### src/rtl/hpdl_scan_writer.sv
// hpdl_scan_writer: periodically copies the 16-place character memory to four HPDL-1414
// displays, one timed setup/strobe/hold write cycle per place, with a blinking caret overlay.
module hpdl_scan_writer #(
    parameter int SETUP_CYC    = 4,
    parameter int WR_CYC       = 8,
    parameter int HOLD_CYC     = 4,
    parameter int REFRESH_DIV  = 4096,
    parameter int BLINK_FRAMES = 512
) (
    input  logic       CLK,
    input  logic       RST,
    output logic [3:0] rd_addr,
    input  logic [6:0] rd_data,
    input  logic [3:0] caret_pos,
    input  logic       caret_en,
    output logic       busy,
    output logic       frame_done,
    output logic [6:0] HPDL_D,
    output logic [1:0] HPDL_A,
    output logic [3:0] HPDL_WR
);
    typedef enum logic [2:0] {IDLE, FETCH, SETUP, STROBE, HOLD} state_t;
    localparam int RW = $clog2(REFRESH_DIV);
    localparam int FW = $clog2(BLINK_FRAMES + 1);
    state_t        r_state, w_next;
    logic [15:0]   r_cnt, w_len;
    logic [RW-1:0] r_ref;
    logic [FW-1:0] r_fcnt;
    logic [3:0]    r_place, r_cpos;
    logic          r_pend, r_cen, r_blink, r_bl;
    logic          w_req, w_last, w_start, w_end;
    logic [6:0]    w_map, w_char;

    assign rd_addr = r_place;

    always_comb begin
        w_req   = r_ref == '0;
        w_len   = r_state == FETCH ? 16'd2 : r_state == SETUP ? 16'(SETUP_CYC) :
                  r_state == STROBE ? 16'(WR_CYC) : 16'(HOLD_CYC);
        w_last  = r_cnt == w_len - 16'd1;
        w_start = r_state == IDLE && (w_req || r_pend);
        w_end   = r_state == HOLD && w_last && r_place == 4'hF;
        w_map   = (rd_data >= 7'h61 && rd_data <= 7'h7A) ? rd_data - 7'h20 :
                  (rd_data < 7'h20 || rd_data > 7'h5F) ? 7'h20 : rd_data;
        w_char  = (r_cen && r_bl && r_place == r_cpos) ? 7'h5F : w_map;
        w_next  = r_state;
        case (r_state)
            IDLE:    w_next = w_start ? FETCH : IDLE;
            FETCH:   w_next = w_last ? SETUP : FETCH;
            SETUP:   w_next = w_last ? STROBE : SETUP;
            STROBE:  w_next = w_last ? HOLD : STROBE;
            HOLD:    w_next = !w_last ? HOLD : r_place == 4'hF ? IDLE : FETCH;
            default: w_next = IDLE;
        endcase
    end

    always_ff @(posedge CLK) begin
        if (RST) begin
            r_state <= IDLE;
            r_cnt   <= '0;
        end else begin
            r_state <= w_next;
            r_cnt   <= (r_state == IDLE || w_last) ? '0 : r_cnt + 16'd1;
        end
    end

    always_ff @(posedge CLK) begin
        if (RST) begin
            r_ref      <= '0;
            r_pend     <= 1'b0;
            r_place    <= 4'd0;
            r_cpos     <= 4'd0;
            r_cen      <= 1'b0;
            r_bl       <= 1'b0;
            r_blink    <= 1'b0;
            r_fcnt     <= '0;
            busy       <= 1'b0;
            frame_done <= 1'b0;
            HPDL_D     <= 7'h20;
            HPDL_A     <= 2'b11;
            HPDL_WR    <= 4'hF;
        end else begin
            r_ref      <= r_ref == RW'(REFRESH_DIV - 1) ? '0 : r_ref + RW'(1);
            r_pend     <= r_state == IDLE ? 1'b0 : (r_pend | w_req);
            frame_done <= w_end;
            busy       <= w_start ? 1'b1 : w_end ? 1'b0 : busy;
            if (w_start) begin
                r_place <= 4'd0;
                r_cpos  <= caret_pos;
                r_cen   <= caret_en;
                r_bl    <= r_blink;
            end
            if (r_state == HOLD && w_last && r_place != 4'hF)
                r_place <= r_place + 4'd1;
            // D/A only move at the end of FETCH, so they are settled for the whole setup window
            if (r_state == FETCH && w_last) begin
                HPDL_D <= w_char;
                HPDL_A <= ~r_place[1:0];
            end
            HPDL_WR <= w_next == STROBE ? ~(4'b0001 << r_place[3:2]) : 4'hF;
            if (w_end) begin
                r_fcnt  <= r_fcnt == FW'(BLINK_FRAMES - 1) ? '0 : r_fcnt + FW'(1);
                r_blink <= r_blink ^ (r_fcnt == FW'(BLINK_FRAMES - 1));
            end
        end
    end
endmodule

### config.mk
export PLATFORM = ihp-sg13g2
export DESIGN_NAME = hpdl_scan_writer
export DESIGN_NICKNAME = d
export VERILOG_FILES = /design/src/rtl/hpdl_scan_writer.sv
export SDC_FILE = /design/constraint.sdc
export NUM_CORES = 1
export LEC_CHECK = 0
export BUFFER_PORTS_ARGS = -buffer_cell sg13g2_buf_2
export CELL_PAD_IN_SITES_DETAIL_PLACEMENT = 1
export CELL_PAD_IN_SITES_GLOBAL_PLACEMENT = 1
export CORE_ASPECT_RATIO = 1.4
export CORE_MARGIN = 20
export CORE_UTILIZATION = 40
export DETAILED_ROUTE_END_ITERATION = 8
export PLACE_DENSITY = 0.8
export SLEW_MARGIN = 0
export SYNTH_ARGS = -nofsm -noshare
export SYNTH_HDL_FRONTEND = slang
export SYNTH_SLANG_ARGS = --single-unit
### constraint.sdc
create_clock -name CLK -period 1.85 [get_ports CLK]
set_input_delay 0.37 -clock CLK [delete_from_list [all_inputs] [get_ports CLK]]
set_output_delay 0.37 -clock CLK [all_outputs]
set_load 0.005 [all_outputs]
### ihp-sg13g2_excerpts/config.mk
# From ihp-sg13g2/config.mk (excerpt)
# The design's config.mk overrides what is set with ?=.
export DONT_USE_CELLS += \
sg13g2_lgcp_1 \
sg13g2_sighold \
sg13g2_slgcp_1 \
sg13g2_dfrbp_2
export MIN_ROUTING_LAYER    ?= Metal2
export MAX_ROUTING_LAYER    ?= Metal5
### ihp-sg13g2_excerpts/tech.lef
# From ihp-sg13g2/lef/sg13g2_tech.lef (excerpt)
LAYER Metal1
  TYPE ROUTING ;
  DIRECTION HORIZONTAL ;
  PITCH 0.42 ;
  WIDTH 0.16 ;
END Metal1
LAYER Metal2
  TYPE ROUTING ;
  DIRECTION VERTICAL ;
  PITCH 0.48 ;
  WIDTH 0.20 ;
END Metal2
LAYER Metal3
  TYPE ROUTING ;
  DIRECTION HORIZONTAL ;
  PITCH 0.42 ;
  WIDTH 0.20 ;
END Metal3
LAYER Metal4
  TYPE ROUTING ;
  DIRECTION VERTICAL ;
  PITCH 0.48 ;
  WIDTH 0.20 ;
END Metal4
LAYER Metal5
  TYPE ROUTING ;
  DIRECTION HORIZONTAL ;
  PITCH 0.42 ;
  WIDTH 0.20 ;
END Metal5
# From ihp-sg13g2/lef/sg13g2_stdcell.lef (excerpt)
SITE CoreSite
  CLASS CORE ;
  SIZE 0.48 BY 3.78 ;
END CoreSite
### ihp-sg13g2_excerpts/setRC.tcl
# From ihp-sg13g2/setRC.tcl (excerpt)
# Resistance in kohm and capacitance in pF, per um of wire. Final timing uses extracted values instead.
set_layer_rc -layer Metal2 -resistance 2.53519E-03 -capacitance 1.69121E-04
set_layer_rc -layer Metal3 -resistance 1.54329E-03 -capacitance 1.82832E-04
set_layer_rc -layer Metal4 -resistance 6.31424E-04 -capacitance 1.66454E-04
set_layer_rc -layer Metal5 -resistance 6.84051E-04 -capacitance 8.57431E-05
set_wire_rc -signal -resistance 2.07259E-03 -capacitance 1.73072E-04
set_wire_rc -clock -resistance 2.48603E-03 -capacitance 1.44812E-04
### ihp-sg13g2_excerpts/cells.lib
/* Parts of the Liberty data used for synthesis and timing (excerpt, values as in the source). It
   holds, for a selection of cell families, the type with the most total area after synthesis of run
   1. It also covers part of the worst setup path after synthesis of run 1. Delay tables are given
   for some arcs of that path, cut to the rows and columns near its slews and loads. Where several
   tables fit an arc's edges, the slowest sets its delay; tables that set no delay on this path are
   left out. Further tables are examples, with their first few index points only. Other cells,
   attributes and tables are omitted. */
/* ihp-sg13g2/lib/sg13g2_stdcell_typ_1p20V_25C.lib */
library (sg13g2_stdcell_typ_1p20V_25C) {
  delay_model : table_lookup;
  capacitive_load_unit (1,pf);
  leakage_power_unit : "1pW";
  time_unit : "1ns";
  voltage_unit : "1V";
  nom_temperature : 25;
  nom_voltage : 1.2;
  operating_conditions (sg13g2_stdcell_typ_1p20V_25C) {
    process : 1;
    temperature : 25;
    voltage : 1.2;
  }
  power_lut_template (POWER_7x7ds1) {
    variable_1 : input_transition_time;
    variable_2 : total_output_net_capacitance;
  }
  lu_table_template (TIMING_DELAY_7x7ds1) {
    variable_1 : input_net_transition;
    variable_2 : total_output_net_capacitance;
  }
  power_lut_template (passive_POWER_7x1ds1) {
    variable_1 : input_transition_time;
  }
  cell (sg13g2_a21oi_1) {
    area : 9.072;
    cell_leakage_power : 114.477;
    pin (Y) {
      direction : "output";
      function : "!((A1*A2)+B1)";
      max_capacitance : 0.3;
    }
    pin (A1) {
      direction : "input";
      capacitance : 0.00301392;
    }
    pin (A2) {
      direction : "input";
      capacitance : 0.00304949;
    }
    pin (B1) {
      direction : "input";
      capacitance : 0.00287829;
    }
  }
  cell (sg13g2_a221oi_1) {
    area : 14.5152;
    pin (Y) {
      direction : "output";
      function : "!((A1*A2)+(B1*B2)+C1)";
      max_capacitance : 0.3;
      timing () {
        related_pin : "B2";
        timing_sense : negative_unate;
        timing_type : combinational;
        when : "(A1 * !A2 * B1 * !C1)";
        cell_rise (TIMING_DELAY_7x7ds1) {
          index_1 ("0.0966, 0.174, 0.3294");
          index_2 ("0.001, 0.0234");
          values ( \
            "0.136267, 0.33759", \
            "0.157489, 0.364341", \
            "0.190059, 0.415989" \
          );
        }
      }
    }
    pin (A1) {
      direction : "input";
      capacitance : 0.00296655;
    }
    pin (A2) {
      direction : "input";
      capacitance : 0.00300247;
    }
    pin (B1) {
      direction : "input";
      capacitance : 0.00292453;
    }
    pin (B2) {
      direction : "input";
      capacitance : 0.00302059;
    }
    pin (C1) {
      direction : "input";
      capacitance : 0.0028559;
    }
  }
  cell (sg13g2_dfrbpq_1) {
    area : 48.9888;
    cell_leakage_power : 510.516;
    pin (Q) {
      direction : "output";
      function : "IQ";
      max_capacitance : 0.3;
      timing () {
        related_pin : "CLK";
        timing_sense : non_unate;
        timing_type : rising_edge;
        cell_fall (TIMING_DELAY_7x7ds1) {
          index_1 ("0.0186, 0.0966, 0.174");
          index_2 ("0.001, 0.0234");
          values ( \
            "0.154285, 0.209118", \
            "0.191894, 0.246853", \
            "0.217177, 0.272107" \
          );
        }
      }
    }
    pin (CLK) {
      direction : "input";
      capacitance : 0.00276968;
      internal_power () {
        rise_power (passive_POWER_7x1ds1) {
          index_1 ("0.0186, 0.0966");
          values ( \
            "0.0110468, 0.0106605" \
          );
        }
      }
    }
    pin (D) {
      direction : "input";
      capacitance : 0.00141962;
    }
    pin (RESET_B) {
      direction : "input";
      capacitance : 0.00508666;
    }
    ff (IQ,IQN) {
      clear : "RESET_B'";
      clocked_on : "CLK";
      next_state : "D";
    }
  }
  cell (sg13g2_nand2_2) {
    area : 10.8864;
    pin (Y) {
      direction : "output";
      function : "!(A*B)";
      max_capacitance : 0.6;
      timing () {
        related_pin : "A";
        timing_sense : negative_unate;
        timing_type : combinational;
        cell_fall (TIMING_DELAY_7x7ds1) {
          index_1 ("0.0186, 0.0966, 0.174, 0.3294");
          index_2 ("0.001, 0.0468, 0.078");
          values ( \
            "0.027759, 0.128487, 0.194985", \
            "0.0486642, 0.169885, 0.237191", \
            "0.0604594, 0.205843, 0.277278", \
            "0.0763355, 0.262417, 0.345925" \
          );
        }
      }
    }
    pin (A) {
      direction : "input";
      capacitance : 0.00559162;
    }
    pin (B) {
      direction : "input";
      capacitance : 0.00571313;
    }
  }
  cell (sg13g2_nand3_1) {
    area : 9.072;
    cell_leakage_power : 87.1848;
    pin (Y) {
      direction : "output";
      function : "!(A*B*C)";
      max_capacitance : 0.3;
    }
    pin (A) {
      direction : "input";
      capacitance : 0.00287977;
    }
    pin (B) {
      direction : "input";
      capacitance : 0.00300949;
    }
    pin (C) {
      direction : "input";
      capacitance : 0.00297917;
    }
  }
  cell (sg13g2_nor2_1) {
    area : 7.2576;
    cell_leakage_power : 82.9235;
    pin (Y) {
      direction : "output";
      function : "!(A+B)";
      max_capacitance : 0.3;
      internal_power () {
        related_pin : "B";
        rise_power (POWER_7x7ds1) {
          index_1 ("0.0186, 0.0966, 0.174");
          index_2 ("0.001, 0.0234, 0.039");
          values ( \
            "0.00214703, 0.00254861, 0.00255102", \
            "0.00206685, 0.00230515, 0.00233929", \
            "0.00221496, 0.00228389, 0.00230219" \
          );
        }
      }
    }
    pin (A) {
      direction : "input";
      capacitance : 0.00304068;
    }
    pin (B) {
      direction : "input";
      capacitance : 0.00291906;
    }
  }
  cell (sg13g2_nor4_2) {
    area : 21.7728;
    pin (Y) {
      direction : "output";
      function : "!(A+B+C+D)";
      max_capacitance : 0.6;
      timing () {
        related_pin : "A";
        timing_sense : negative_unate;
        timing_type : combinational;
        cell_rise (TIMING_DELAY_7x7ds1) {
          index_1 ("0.0186, 0.0966");
          index_2 ("0.001, 0.0468");
          values ( \
            "0.111204, 0.386114", \
            "0.13666, 0.41212" \
          );
        }
      }
      timing () {
        related_pin : "B";
        timing_sense : negative_unate;
        timing_type : combinational;
        cell_rise (TIMING_DELAY_7x7ds1) {
          index_1 ("0.0186, 0.0966, 0.174");
          index_2 ("0.001, 0.0468");
          values ( \
            "0.106402, 0.381209", \
            "0.131772, 0.407908", \
            "0.148284, 0.429142" \
          );
        }
      }
    }
    pin (A) {
      direction : "input";
      capacitance : 0.00575888;
    }
    pin (B) {
      direction : "input";
      capacitance : 0.00571716;
    }
    pin (C) {
      direction : "input";
      capacitance : 0.00567206;
    }
    pin (D) {
      direction : "input";
      capacitance : 0.00553397;
    }
  }
  cell (sg13g2_xor2_1) {
    area : 14.5152;
    cell_leakage_power : 184.817;
    pin (X) {
      direction : "output";
      function : "(A^B)";
      max_capacitance : 0.3;
    }
    pin (A) {
      direction : "input";
      capacitance : 0.00574527;
    }
    pin (B) {
      direction : "input";
      capacitance : 0.00513561;
    }
  }
}
# ---- Word-level counts from Yosys, hierarchy flattened
# Index checks and enable logic that the tools add are counted.
dict set report word_totals {
  register_bits 68
  latchBits 0
  ramBits 0
  rom_bits 0
  inputBits 14
  out_inout_bits 19
  elab_cells 79
  memories 0
}
dict set report op_classes {
  add_sub_neg 6
  mul 0
  div 0
  order_cmp 4
  eq_ne 11
  shifts 1
  mux 18
  n_bitwise 5
  n_reduce_logical 19
}
# cell count
set ops {}
lappend ops {{two-way mux 7 bit} 3}
lappend ops {{two-way mux 4 bit} 5}
lappend ops {{adder 16 x 1 -> 16 bit (second input constant)} 1}
lappend ops {{equality test 16 bit} 1}
lappend ops {{case mux 3 bit (5 select lines)} 1}
lappend ops {{adder 12 x 1 -> 12 bit (second input constant)} 1}
lappend ops {{equality test 12 bit (second input constant)} 1}
lappend ops {{zero test 12 bit} 1}
lappend ops {{adder 10 x 1 -> 10 bit (second input constant)} 1}
lappend ops {{equality test 10 x 9 -> 1 bit (second input constant)} 1}
lappend ops {{two-way mux 10 bit} 1}
lappend ops {{equality test 3 x 2 -> 1 bit (second input constant)} 3}
lappend ops {{logical AND 1 bit} 8}
lappend ops {{OR reduction 2 bit} 4}
lappend ops {{greater-or-equal comparator 7 bit (second input constant)} 1}
lappend ops {{greater-than comparator 7 bit (second input constant)} 1}
lappend ops {{less-or-equal comparator 7 bit (second input constant)} 1}
lappend ops {{less-than comparator 7 x 6 -> 1 bit (second input constant)} 1}
lappend ops {{subtractor 7 x 6 -> 7 bit (second input constant)} 1}
lappend ops {{two-way mux 3 bit} 2}
lappend ops {{two-way mux 1 bit} 5}
lappend ops {{subtractor 4 x 1 -> 5 bit (second input constant)} 1}
lappend ops {{adder 4 x 1 -> 4 bit (second input constant)} 1}
lappend ops {{equality test 4 bit} 1}
lappend ops {{other kinds (14)} 17}

# ---- Longest topological paths before layout
# Gate-level depths: netlist of run 1.
dict set report logic_depth {
  depth_word 11
  depth_mapped 8
  depth_no_buf 6
}

# ---- Least setup slack after synthesis of run 1
# Ideal clock, no wire load.
dict set report synth_path {
  path_type {register to register}
  from {register r_cnt[12]}
  to {register HPDL_WR[0]}
  setup_ns 0.131
  t_arrival_ns 1.249
  required_ns 1.719
  path_slack_ns 0.471
  stages_incl_launch_ff 7
  path_buffers 0
  path_cell_list {dfrbpq_1 nor4_2 nand2_2 nor4_2 a221oi_1 a221oi_1 nand3_1}
}
dict set report synth_via {
  elab_chain_len 6
}
# item line_no
set synth_rtl {}
lappend synth_rtl {{start, declared} 26} ;# logic [15:0] r_cnt, w_len;
lappend synth_rtl {{start signal, assigned} 63} ;# r_cnt <= (r_state == IDLE || w_last) ? '0 : r_cnt + 16'd1;
lappend synth_rtl {{equality test 16 bit (*)} 40} ;# w_last = r_cnt == w_len - 16'd1;
lappend synth_rtl {{two-way mux 3 bit, or another cell as far along} 52} ;# HOLD: w_next = !w_last ? HOLD : r_place == 4'hF ? IDLE : FETCH;
lappend synth_rtl {{case mux 3 bit (5 select lines) (*)} 47} ;# case (r_state)
lappend synth_rtl {{equality test 3 x 2 -> 1 bit (*)} 100} ;# HPDL_WR <= w_next == STROBE ? ~(4'b0001 << r_place[3:2]) : 4'hF;
lappend synth_rtl {{NOT 1 bit (no line) (*)} --}
lappend synth_rtl {{OR reduction 2 bit (no line) (*)} --}
lappend synth_rtl {{end signal, assigned} 100}
lappend synth_rtl {{end, declared} 20} ;# output logic [3:0] HPDL_WR
# Every way passes the cells marked *; elsewhere a longest branch is shown, timed or not.
# A chain may end at the register's enable or synchronous reset.

# ---- Final worst setup path of run 1
dict set report layout_path {
  from {register r_state[2]}
  to {register HPDL_WR[1]}
}
dict set report layout_via {
  elab_chain_len 11
}
# item line_no
set layout_rtl {}
lappend layout_rtl {{start, declared} 25} ;# state_t r_state, w_next;
lappend layout_rtl {{start signal, assigned} 62} ;# r_state <= w_next;
lappend layout_rtl {{equality test 3 x 2 -> 1 bit} {39, 47}}
lappend layout_rtl {{two-way mux 4 bit} 39} ;# r_state == STROBE ? 16'(WR_CYC) : 16'(HOLD_CYC);
lappend layout_rtl {{two-way mux 4 bit (2 in series)} 38} ;# w_len = r_state == FETCH ? 16'd2 : r_state == SETUP ? 16'(SETUP_CYC) :
lappend layout_rtl {{subtractor 4 x 1 -> 5 bit} 40}
lappend layout_rtl {{equality test 16 bit} 40}
lappend layout_rtl {{two-way mux 3 bit, or another cell as far along} 52}
lappend layout_rtl {{case mux 3 bit (5 select lines) (*)} 47}
lappend layout_rtl {{equality test 3 x 2 -> 1 bit (*)} 100}
lappend layout_rtl {{NOT 1 bit (no line) (*)} --}
lappend layout_rtl {{OR reduction 2 bit (no line) (*)} --}
# Marked as above.

# ---- The excerpt's cells in the synthesized netlist of run 1
# lib_cell count total_area_um2
set synth_cells_by_type {}
lappend synth_cells_by_type {dfrbpq_1 68 3331.2}
lappend synth_cells_by_type {nor2_1 54 391.9}
lappend synth_cells_by_type {xor2_1 20 290.3}
lappend synth_cells_by_type {nand3_1 27 244.9}
lappend synth_cells_by_type {a21oi_1 23 208.7}
lappend synth_cells_by_type {nor4_2 4 87.1}
lappend synth_cells_by_type {a221oi_1 3 43.5}
lappend synth_cells_by_type {nand2_2 1 10.9}
lappend synth_cells_by_type {{types not in the excerpt (20)} 141 1357.1}
lappend synth_cells_by_type {{all cells} 341 5965.7}

# ---- Slew, load and delay along the worst setup path after synthesis of run 1
# Ideal clock, no wire load.
dict set report synth_path_start {
  path_type {register to register}
  launch_clk_at_ns 0.0000
}
# lib_cell arc edges input_slew_ns output_load_pF cell_delay_ns
set synth_arcs {}
lappend synth_arcs {dfrbpq_1 {CLK -> Q} {rise -> fall} 0.0000 0.0199 0.1917}
lappend synth_arcs {nor4_2 {A -> Y} {fall -> rise} 0.0688 0.0082 0.1710}
lappend synth_arcs {nand2_2 {A -> Y} {rise -> fall} 0.1329 0.0206 0.1108}
lappend synth_arcs {nor4_2 {B -> Y} {fall -> rise} 0.0890 0.0231 0.2627}
lappend synth_arcs {a221oi_1 {A2 -> Y} {rise -> fall} 0.2579 0.0060 0.1590}
lappend synth_arcs {a221oi_1 {B2 -> Y} {fall -> rise} 0.1109 0.0124 0.2432}
lappend synth_arcs {nand3_1 {C -> Y} {rise -> fall} 0.2247 0.0014 0.1105}
dict set report synth_path_end {
  t_arrival_ns 1.2489
  required_ns 1.7195
  path_slack_ns 0.4706
}

==> summary.txt, run 1 <==
Outcome
  – Run status: finished, violations left
  – Failing checks: max-fanout violations

Drt
  – Detail-routed net length per standard cell: roughly 22 um
  – Via count: between 2000 and 3000
  – Metal4 wire len: slightly below 200 um
  – Antenna-violating nets left: 0
  – Metal3 routed wirelength: approximately 3800 um
  – Detailed Route WL: approximately 10000 um
  – DRC viols: 0
  – Number of iterations in the first detailed-routing pass: 4
  – DRT iter0 DRCs: ~140
  – Metal2 layer wirelength in the final routing: about 6400 um
  – Routed vias/inst: around 5.5

Timing
  – Max-slew violations: 0
  – Max Fclk: roughly 610 MHz
  – Tmin final: 1.64 ns
  – Tightest slew margin relative to the limit: a little under nine tenths
  – Period utilization: between 80% and 90%
  – Slew at the pin closest to its max-slew limit: roughly 0.36 ns
  – Endpoints failing hold: 0
  – Total Neg Setup Slack: 0 ns
  – Setup repair after global routing missed its margin: no
  – Clock tree skew after final layout: between 0.01 and 0.015 ns
  – Max-fanout violation count: 1
  – Final setup violation count: 0

Synthesis
  – Avg Inst Size Synth: ~17 um2
  – Count of warnings emitted by yosys: 1
  – Xor/xnor share of the synthesized area: 9.00%
  – Ys flop type: dfrbpq_1
  – Flop and latch count out of synthesis: about 70
  – Share of the yosys chip area belonging to registers: about 56%
  – Compound-Gate Fraction of Synth Area: under 10%
  – Dominant combinational cell family by area after synthesis: simple AND/OR/NAND/NOR gates
  – Number of instances in the synthesized netlist: ~340
  – Post-synthesis mux area share: 0.304%
  – Count of unique library cells instantiated by Yosys: 28
  – Cell Area, Synth: around 6000 um2
  – Area share of and/or/nand/nor cells after synthesis: 25.2%

Global routing
  – Total gr overflow: 0
  – Number of antenna violations at the first check in global routing: 0
  – Global-route wire length before repair: about 17000 um
  – Vias in the first global route: between 2000 and 3000
  – Global-route usage over all layers: under 10%
  – Largest net degree at the start of global routing: 17

Clocking
  – Resize count post-CTS: 0
  – H-tree levels: 4
  – Later-pin clock latency in the skew report: 0.30 ns
  – Number of buffers added to fix hold violations after cts: 0
  – Register clock-pin slew on the reported worst setup and hold paths: roughly 0.030 ns
  – Maximum clock path buffer count: 2
  – Clock tree root buffer cell: buf_8
  – Number of setup buffers added after CTS: 0
  – Num CTS Buffers: 17
  – TritonCTS clock tree: built
  – Clock sink total: between 60 and 70

Min path
  – Hold Startpoint: caret_pos[3]
  – Class of the tightest hold or removal check: in -> reg

Critical path
  – Crit end category: register
  – CP max stage delay: between 0.3 and 0.4 ns
  – Element type at the critical path start: register
  – Worst r2r src: r_state[2]$_SDFF_PP0_
  – Critical path launch point: r_state[2]$_SDFF_PP0_
  – Cell-by-cell listing of the critical path: nor3_1, nand2_1, nand2_1, a221oi_1, a221oi_1, nand3_1
  – Largest driver fanout on the critical path: 8
  – Worst endpoint data arrival time: between 1.5 and 2 ns
  – Setup CP Type: reg -> reg
  – Critical path required time: between 2 and 2.5 ns
  – Critical-path top delay cell: a221oi_1

Place
  – DPL Wire Length: 7790 um
  – Input/output buffers: 32
  – Number of placed instances with taps included: 445
  – Global placer's final weighted congestion: between 0.4 and 0.5

Die
  – Cell Rows: 37
  – Placeable Area: around 14000 um2
  – Die height: ~180 um
  – Starting Density: 41.5%
  – Die Footprint: about 26000 um2
  – I/O pins: 33
  – Die W: roughly 140 um
  – Tap Cells: 0

Flow run
  – Maximum Capacitance Violations: 0

Layout
  – Number of nets in the final layout: 478
  – Filler cells: 972
  – Ratio of cells with drive above 1 in the final layout: around 12%
  – Highest-count cells in the layout ignoring fill and taps: 68 x dfrbpq_1, 68 x tiehi, 54 x nor2_1
  – Count of placed standard cells in the final layout, fillers left out: ~470
  – Diode insertion count for antenna repair: 0
  – Area delta synth->final: 27.5%

Power
  – Maximum ir drop on the vdd rail: around 0.0045 V
  – Final total power: ~4300 uW
  – Leakage: ~0.41 uW
  – Total power divided by cell area: between 500 and 600 nW/um2
==> worst max-delay path, delay by kind of cell (launching register included) <==
kind             cells  cell delay (ns)
flip-flops           1             0.23
AND/OR/NAND/NOR      4             0.87
AO/OA/AOI/OAI        2             0.41
==> kinds of logic (layout without fill, tap and decap cells) <==
kind of cell | after synthesis | in the layout
AO/OA/AOI/OAI | 43 | 43
XOR/XNOR | 37 | 37
buffers and inverters | 24 | 90
flip-flops | 68 | 68
multiplexers | 1 | 1
other | 1 | 68
AND/OR/NAND/NOR | 167 | 167
==> synth_stat cells (all sizes together), types with 3 or more instances <==
library cell | number | area share, %
a21o | 3 | 0.64
a21oi | 23 | 3.5
a221oi | 3 | 0.73
and2 | 12 | 1.8
and4 | 6 | 1.5
buf | 9 | 1.1
dfrbpq | 68 | 56
inv | 15 | 1.4
nand2 | 27 | 3.3
nand3 | 27 | 4.1
nand4 | 10 | 1.8
nor2 | 54 | 6.6
nor2b | 7 | 1.1
nor3 | 7 | 1.1
nor4 | 10 | 2.6
o21ai | 12 | 1.8
xnor2 | 17 | 4.1
xor2 | 20 | 4.9
==> per-layer routing <==
metal	track usage [%]	part of all wire [%]	vias to the layer above
Metal1	-	-	1417
Metal2	16.6	62	1166
Metal3	7.85	36	40
Metal4	0	1.9	0
Metal5	0	0	-
==> path summary, 6_finish.rpt <==
path                            end  slack [ns]  depth (start not counted)
max           HPDL_WR[1]$_SDFF_PP1_        0.21                          6
min          r_cpos[3]$_SDFFE_PP0P_        0.25                          3
max reg2reg   HPDL_WR[1]$_SDFF_PP1_        0.21                          6
min reg2reg  r_fcnt[9]$_SDFFE_PP0P_        0.27                          2
==> through the flow <==
step	area [um2]	hold WS, ns	util [%]	setup WS, ns
3_3_place_gp	6790	0.263	47.3	0.247
5_1_grt	7600	0.231	52.9	0.0391
4_1_cts	7600	0.235	52.9	0.205
2_1_floorplan	6450	0.249	-	0.471
3_5_place_dp	6790	0.273	47.3	0.206
6_report	7600	0.246	52.9	0.208
==> state kept, by name, indices dropped and copies added (netlist names), 2 cells and up <==
register  cells
HPDL_D        7
r_fcnt       10
rd_addr       4
r_state       3
r_cpos        4
r_ref        12
HPDL_A        2
HPDL_WR       4
r_cnt        16
==> power breakdown <==
group,total (uW),internal (uW),switching [uW]
clock network,1840,1310,528
registers,2120,2080,42.7
logic,309,118,191
total,4270,3510,762
==> area by class of cell <==
| cell class | instances | area [um2] | share of cell area, % |
|---|---|---|---|
| multi-input combinational | 248 | 2480 | 32.6 |
| tie | 68 | 494 | 6.49 |
| clock buffer | 17 | 749 | 9.85 |
| sequential | 68 | 3330 | 43.8 |
| timing repair buffer | 46 | 403 | 5.30 |
| clock inverter | 12 | 65.3 | 0.859 |
| inverter | 15 | 81.6 | 1.07 |
Note: power is estimated with default switching activity, not from simulation.
==> run 2: changes to the inputs <==
Settings changed: CORE_ASPECT_RATIO 1.4 to 1.75.
==> summary.txt, run 2 (same netlist as run 1, synthesis figures left out) <==
Timing
  – Setup repair after global routing missed its margin: no
  – Period utilization: 84.8% (-4.0 points)
  – Slew at the pin closest to its max-slew limit: 0.365 ns (+0.00660 ns)
  – Tightest slew margin relative to the limit: 85.4% (-0.26 points)
  – Tmin final: 1.57 ns (-0.0743 ns)
  – Total Neg Setup Slack: 0 ns (unchanged)
  – Max Fclk: 638 MHz (+4.7%)
  – Clock tree skew after final layout: 0.00599 ns (-0.00406 ns)
  – Max-slew violations: 0 (unchanged)
  – Max-fanout violation count: 1 (unchanged)
  – Endpoints failing hold: 0 (unchanged)
  – Final setup violation count: 0 (unchanged)

Layout
  – Post-route core utilization: 52.3% (-0.64 points)
  – Post-route cell area: 7610 um2 (about the same)
  – Number of nets in the final layout: 480 (+0.42%)
  – Most flops, register: r_cnt
  – Ratio of cells with drive above 1 in the final layout: 11.8% (-0.26 points)
  – Highest-count cells in the layout ignoring fill and taps: 68 x dfrbpq_1, 68 x tiehi, 54 x nor2_1
  – Filler cells: 998 (+2.7%)
  – Registers with the most flip-flops: r_cnt (16), r_ref (12), r_fcnt (10)
  – Area delta synth->final: 27.6% (about the same)
  – Max reg flops: 16 (unchanged)
  – Diode insertion count for antenna repair: 0 (unchanged)

Clocking
  – Clock sink total: 68 (unchanged)
  – Clock tree root buffer cell: buf_8
  – Number of buffers added to fix hold violations after cts: 0 (unchanged)
  – Later-pin clock latency in the skew report: 0.29 ns (about the same)
  – Number of setup buffers added after CTS: 0 (unchanged)
  – TritonCTS clock tree: built
  – Register clock-pin slew on the reported worst setup and hold paths: 0.03 ns (about the same)
  – Num CTS Buffers: 17 (unchanged)
  – Maximum clock path buffer count: 2 (unchanged)
  – Resize count post-CTS: 0 (unchanged)
  – H-tree levels: 4 (unchanged)

Flow run
  – Maximum Capacitance Violations: 0 (unchanged)

Critical path
  – Critical path's top delay family: simple AND/OR/NAND/NOR gates
  – Critical-path top delay cell: nor3_1
  – Worst Path Buf+Inv: 0 (unchanged)
  – Reg2Reg Depth: 6 (unchanged)
  – Worst endpoint data arrival time: 1.73 ns (-0.07 ns)
  – Crit end category: register
  – Element type at the critical path start: register
  – Setup CP Type: reg -> reg
  – Critical path required time: 2.01 ns (about the same)
  – CP max stage delay: 0.32 ns (about the same)
  – Largest driver fanout on the critical path: 7 (-1)
  – Critical path depth: 6 (unchanged)
  – CP dominant cell by count: a221oi_1
  – Cell-by-cell listing of the critical path: nor3_1, nand4_1, nand2_1, a221oi_1, a221oi_1, nand3_1

Drt
  – Number of iterations in the first detailed-routing pass: 4 (unchanged)
  – Detail-routed net length per standard cell: 22.2 um (+0.96%)
  – DRC viols: 0 (unchanged)
  – DRT iter0 DRCs: 123 (-10%)
  – Via count: 2576 (-1.8%)
  – Antenna-violating nets left: 0 (unchanged)
  – Metal3 routed wirelength: 3440 um (-9.0%)
  – Metal2 layer wirelength in the final routing: 7000 um (+8.8%)
  – Metal4 wire len: 116 um (-41%)
  – Detailed Route WL: 10600 um (+1.4%)
  – Routed vias/inst: 5.41 (-2.2%)

Min path
  – Hold Path Stages: 3 (unchanged)
  – Class of the tightest hold or removal check: in -> reg

Global routing
  – Global-route wire length before repair: 16800 um (about the same)
  – Largest net degree at the start of global routing: 17 (unchanged)
  – Vias in the first global route: 2646 (-0.75%)
  – Number of antenna violations at the first check in global routing: 0 (unchanged)
  – Global-route usage over all layers: 5.80% (-0.065 points)
  – Total gr overflow: 0 (unchanged)

Outcome
  – Run status: finished, violations left
  – Failing checks: max-fanout violations

Power
  – Total power divided by cell area: 560 nW/um2 (-0.25%)
  – Maximum ir drop on the vdd rail: 0.00525 V (+16%)
  – Leakage: 0.424 uW (+2.5%)

Die
  – Starting Density: 41.0% (-0.54 points)
  – I/O pins: 33 (unchanged)
  – Placeable Area: 14600 um2 (+1.3%)
  – Tap Cells: 0 (unchanged)
  – Die W: 132 um (-7.6%)
  – Cell Rows: 42 (+14%)
  – Die Footprint: 26700 um2 (+0.93%)
  – Die height: 202 um (+9.2%)

Place
  – Dpl cell area: 6800 um2 (+0.11%)
  – Input/output buffers: 32 (unchanged)
  – Global placer's final weighted congestion: 0.488 (+3.0%)
  – DPL Wire Length: 8170 um (+4.8%)
==> run 2: cell count changes in the layout (fill, tap and decap cells not counted), sizes merged <==
cell / change
buf: +2
==> run 2: layout make-up <==
cell class | count | area, um2 | area share, %
clock buffer | 17 | 749 | 9.85
clock inverter | 12 | 65.3 | 0.858
inverter | 15 | 81.6 | 1.07
multi-input combinational | 248 | 2480 | 32.6
sequential | 68 | 3330 | 43.8
tie | 68 | 494 | 6.48
timing repair buffer | 48 | 410 | 5.39
==> run 2: worst reg2reg max path, delay by kind of cell (launching register included) <==
kind               cells  stage delay, ns
and+or+nand+nor        4            0.80
AOI/OAI and AO/OA      2            0.40
DFF                    1            0.24
==> run 2: per-stage QoR <==
stage	instances	setup slack (ns)	hold WS [ns]	total power, uW
final	476	0.282	0.246	4260
after global routing	476	0.0804	0.231	4410
after CTS	476	0.273	0.231	4300
after detailed placement	447	0.281	0.261	2450
after global placement	447	0.348	0.261	2440
after floorplan	408	0.471	0.249	2340
==> run 2: where the power goes <==
group          total, uW  internal (uW)  switching [uW]
Sequential          2120           2080            44.3
Clock               1830           1310             515
Combinational        315            117             198
==> run 2: per-layer routing <==
metal / track usage, % / up-vias / part of all wire [%]
Metal5: 0 / - / 0
Metal4: 0.0907 / 0 / 1.1
Metal3: 6.68 / 25 / 33
Metal2: 18.1 / 1130 / 66
Metal1: - / 1421 / -
==> run 2: worst paths after layout <==
path,endpoint,from,slack (ns)
worst max-delay path,HPDL_WR[0]$_SDFF_PP1_,r_state[1]$_SDFF_PP0_,0.28
worst min-delay path,r_cpos[2]$_SDFFE_PP0P_,caret_pos[2],0.25
worst max register to register,HPDL_WR[0]$_SDFF_PP1_,r_state[1]$_SDFF_PP0_,0.28
worst min register to register,r_fcnt[9]$_SDFFE_PP0P_,r_fcnt[9]$_SDFFE_PP0P_,0.27
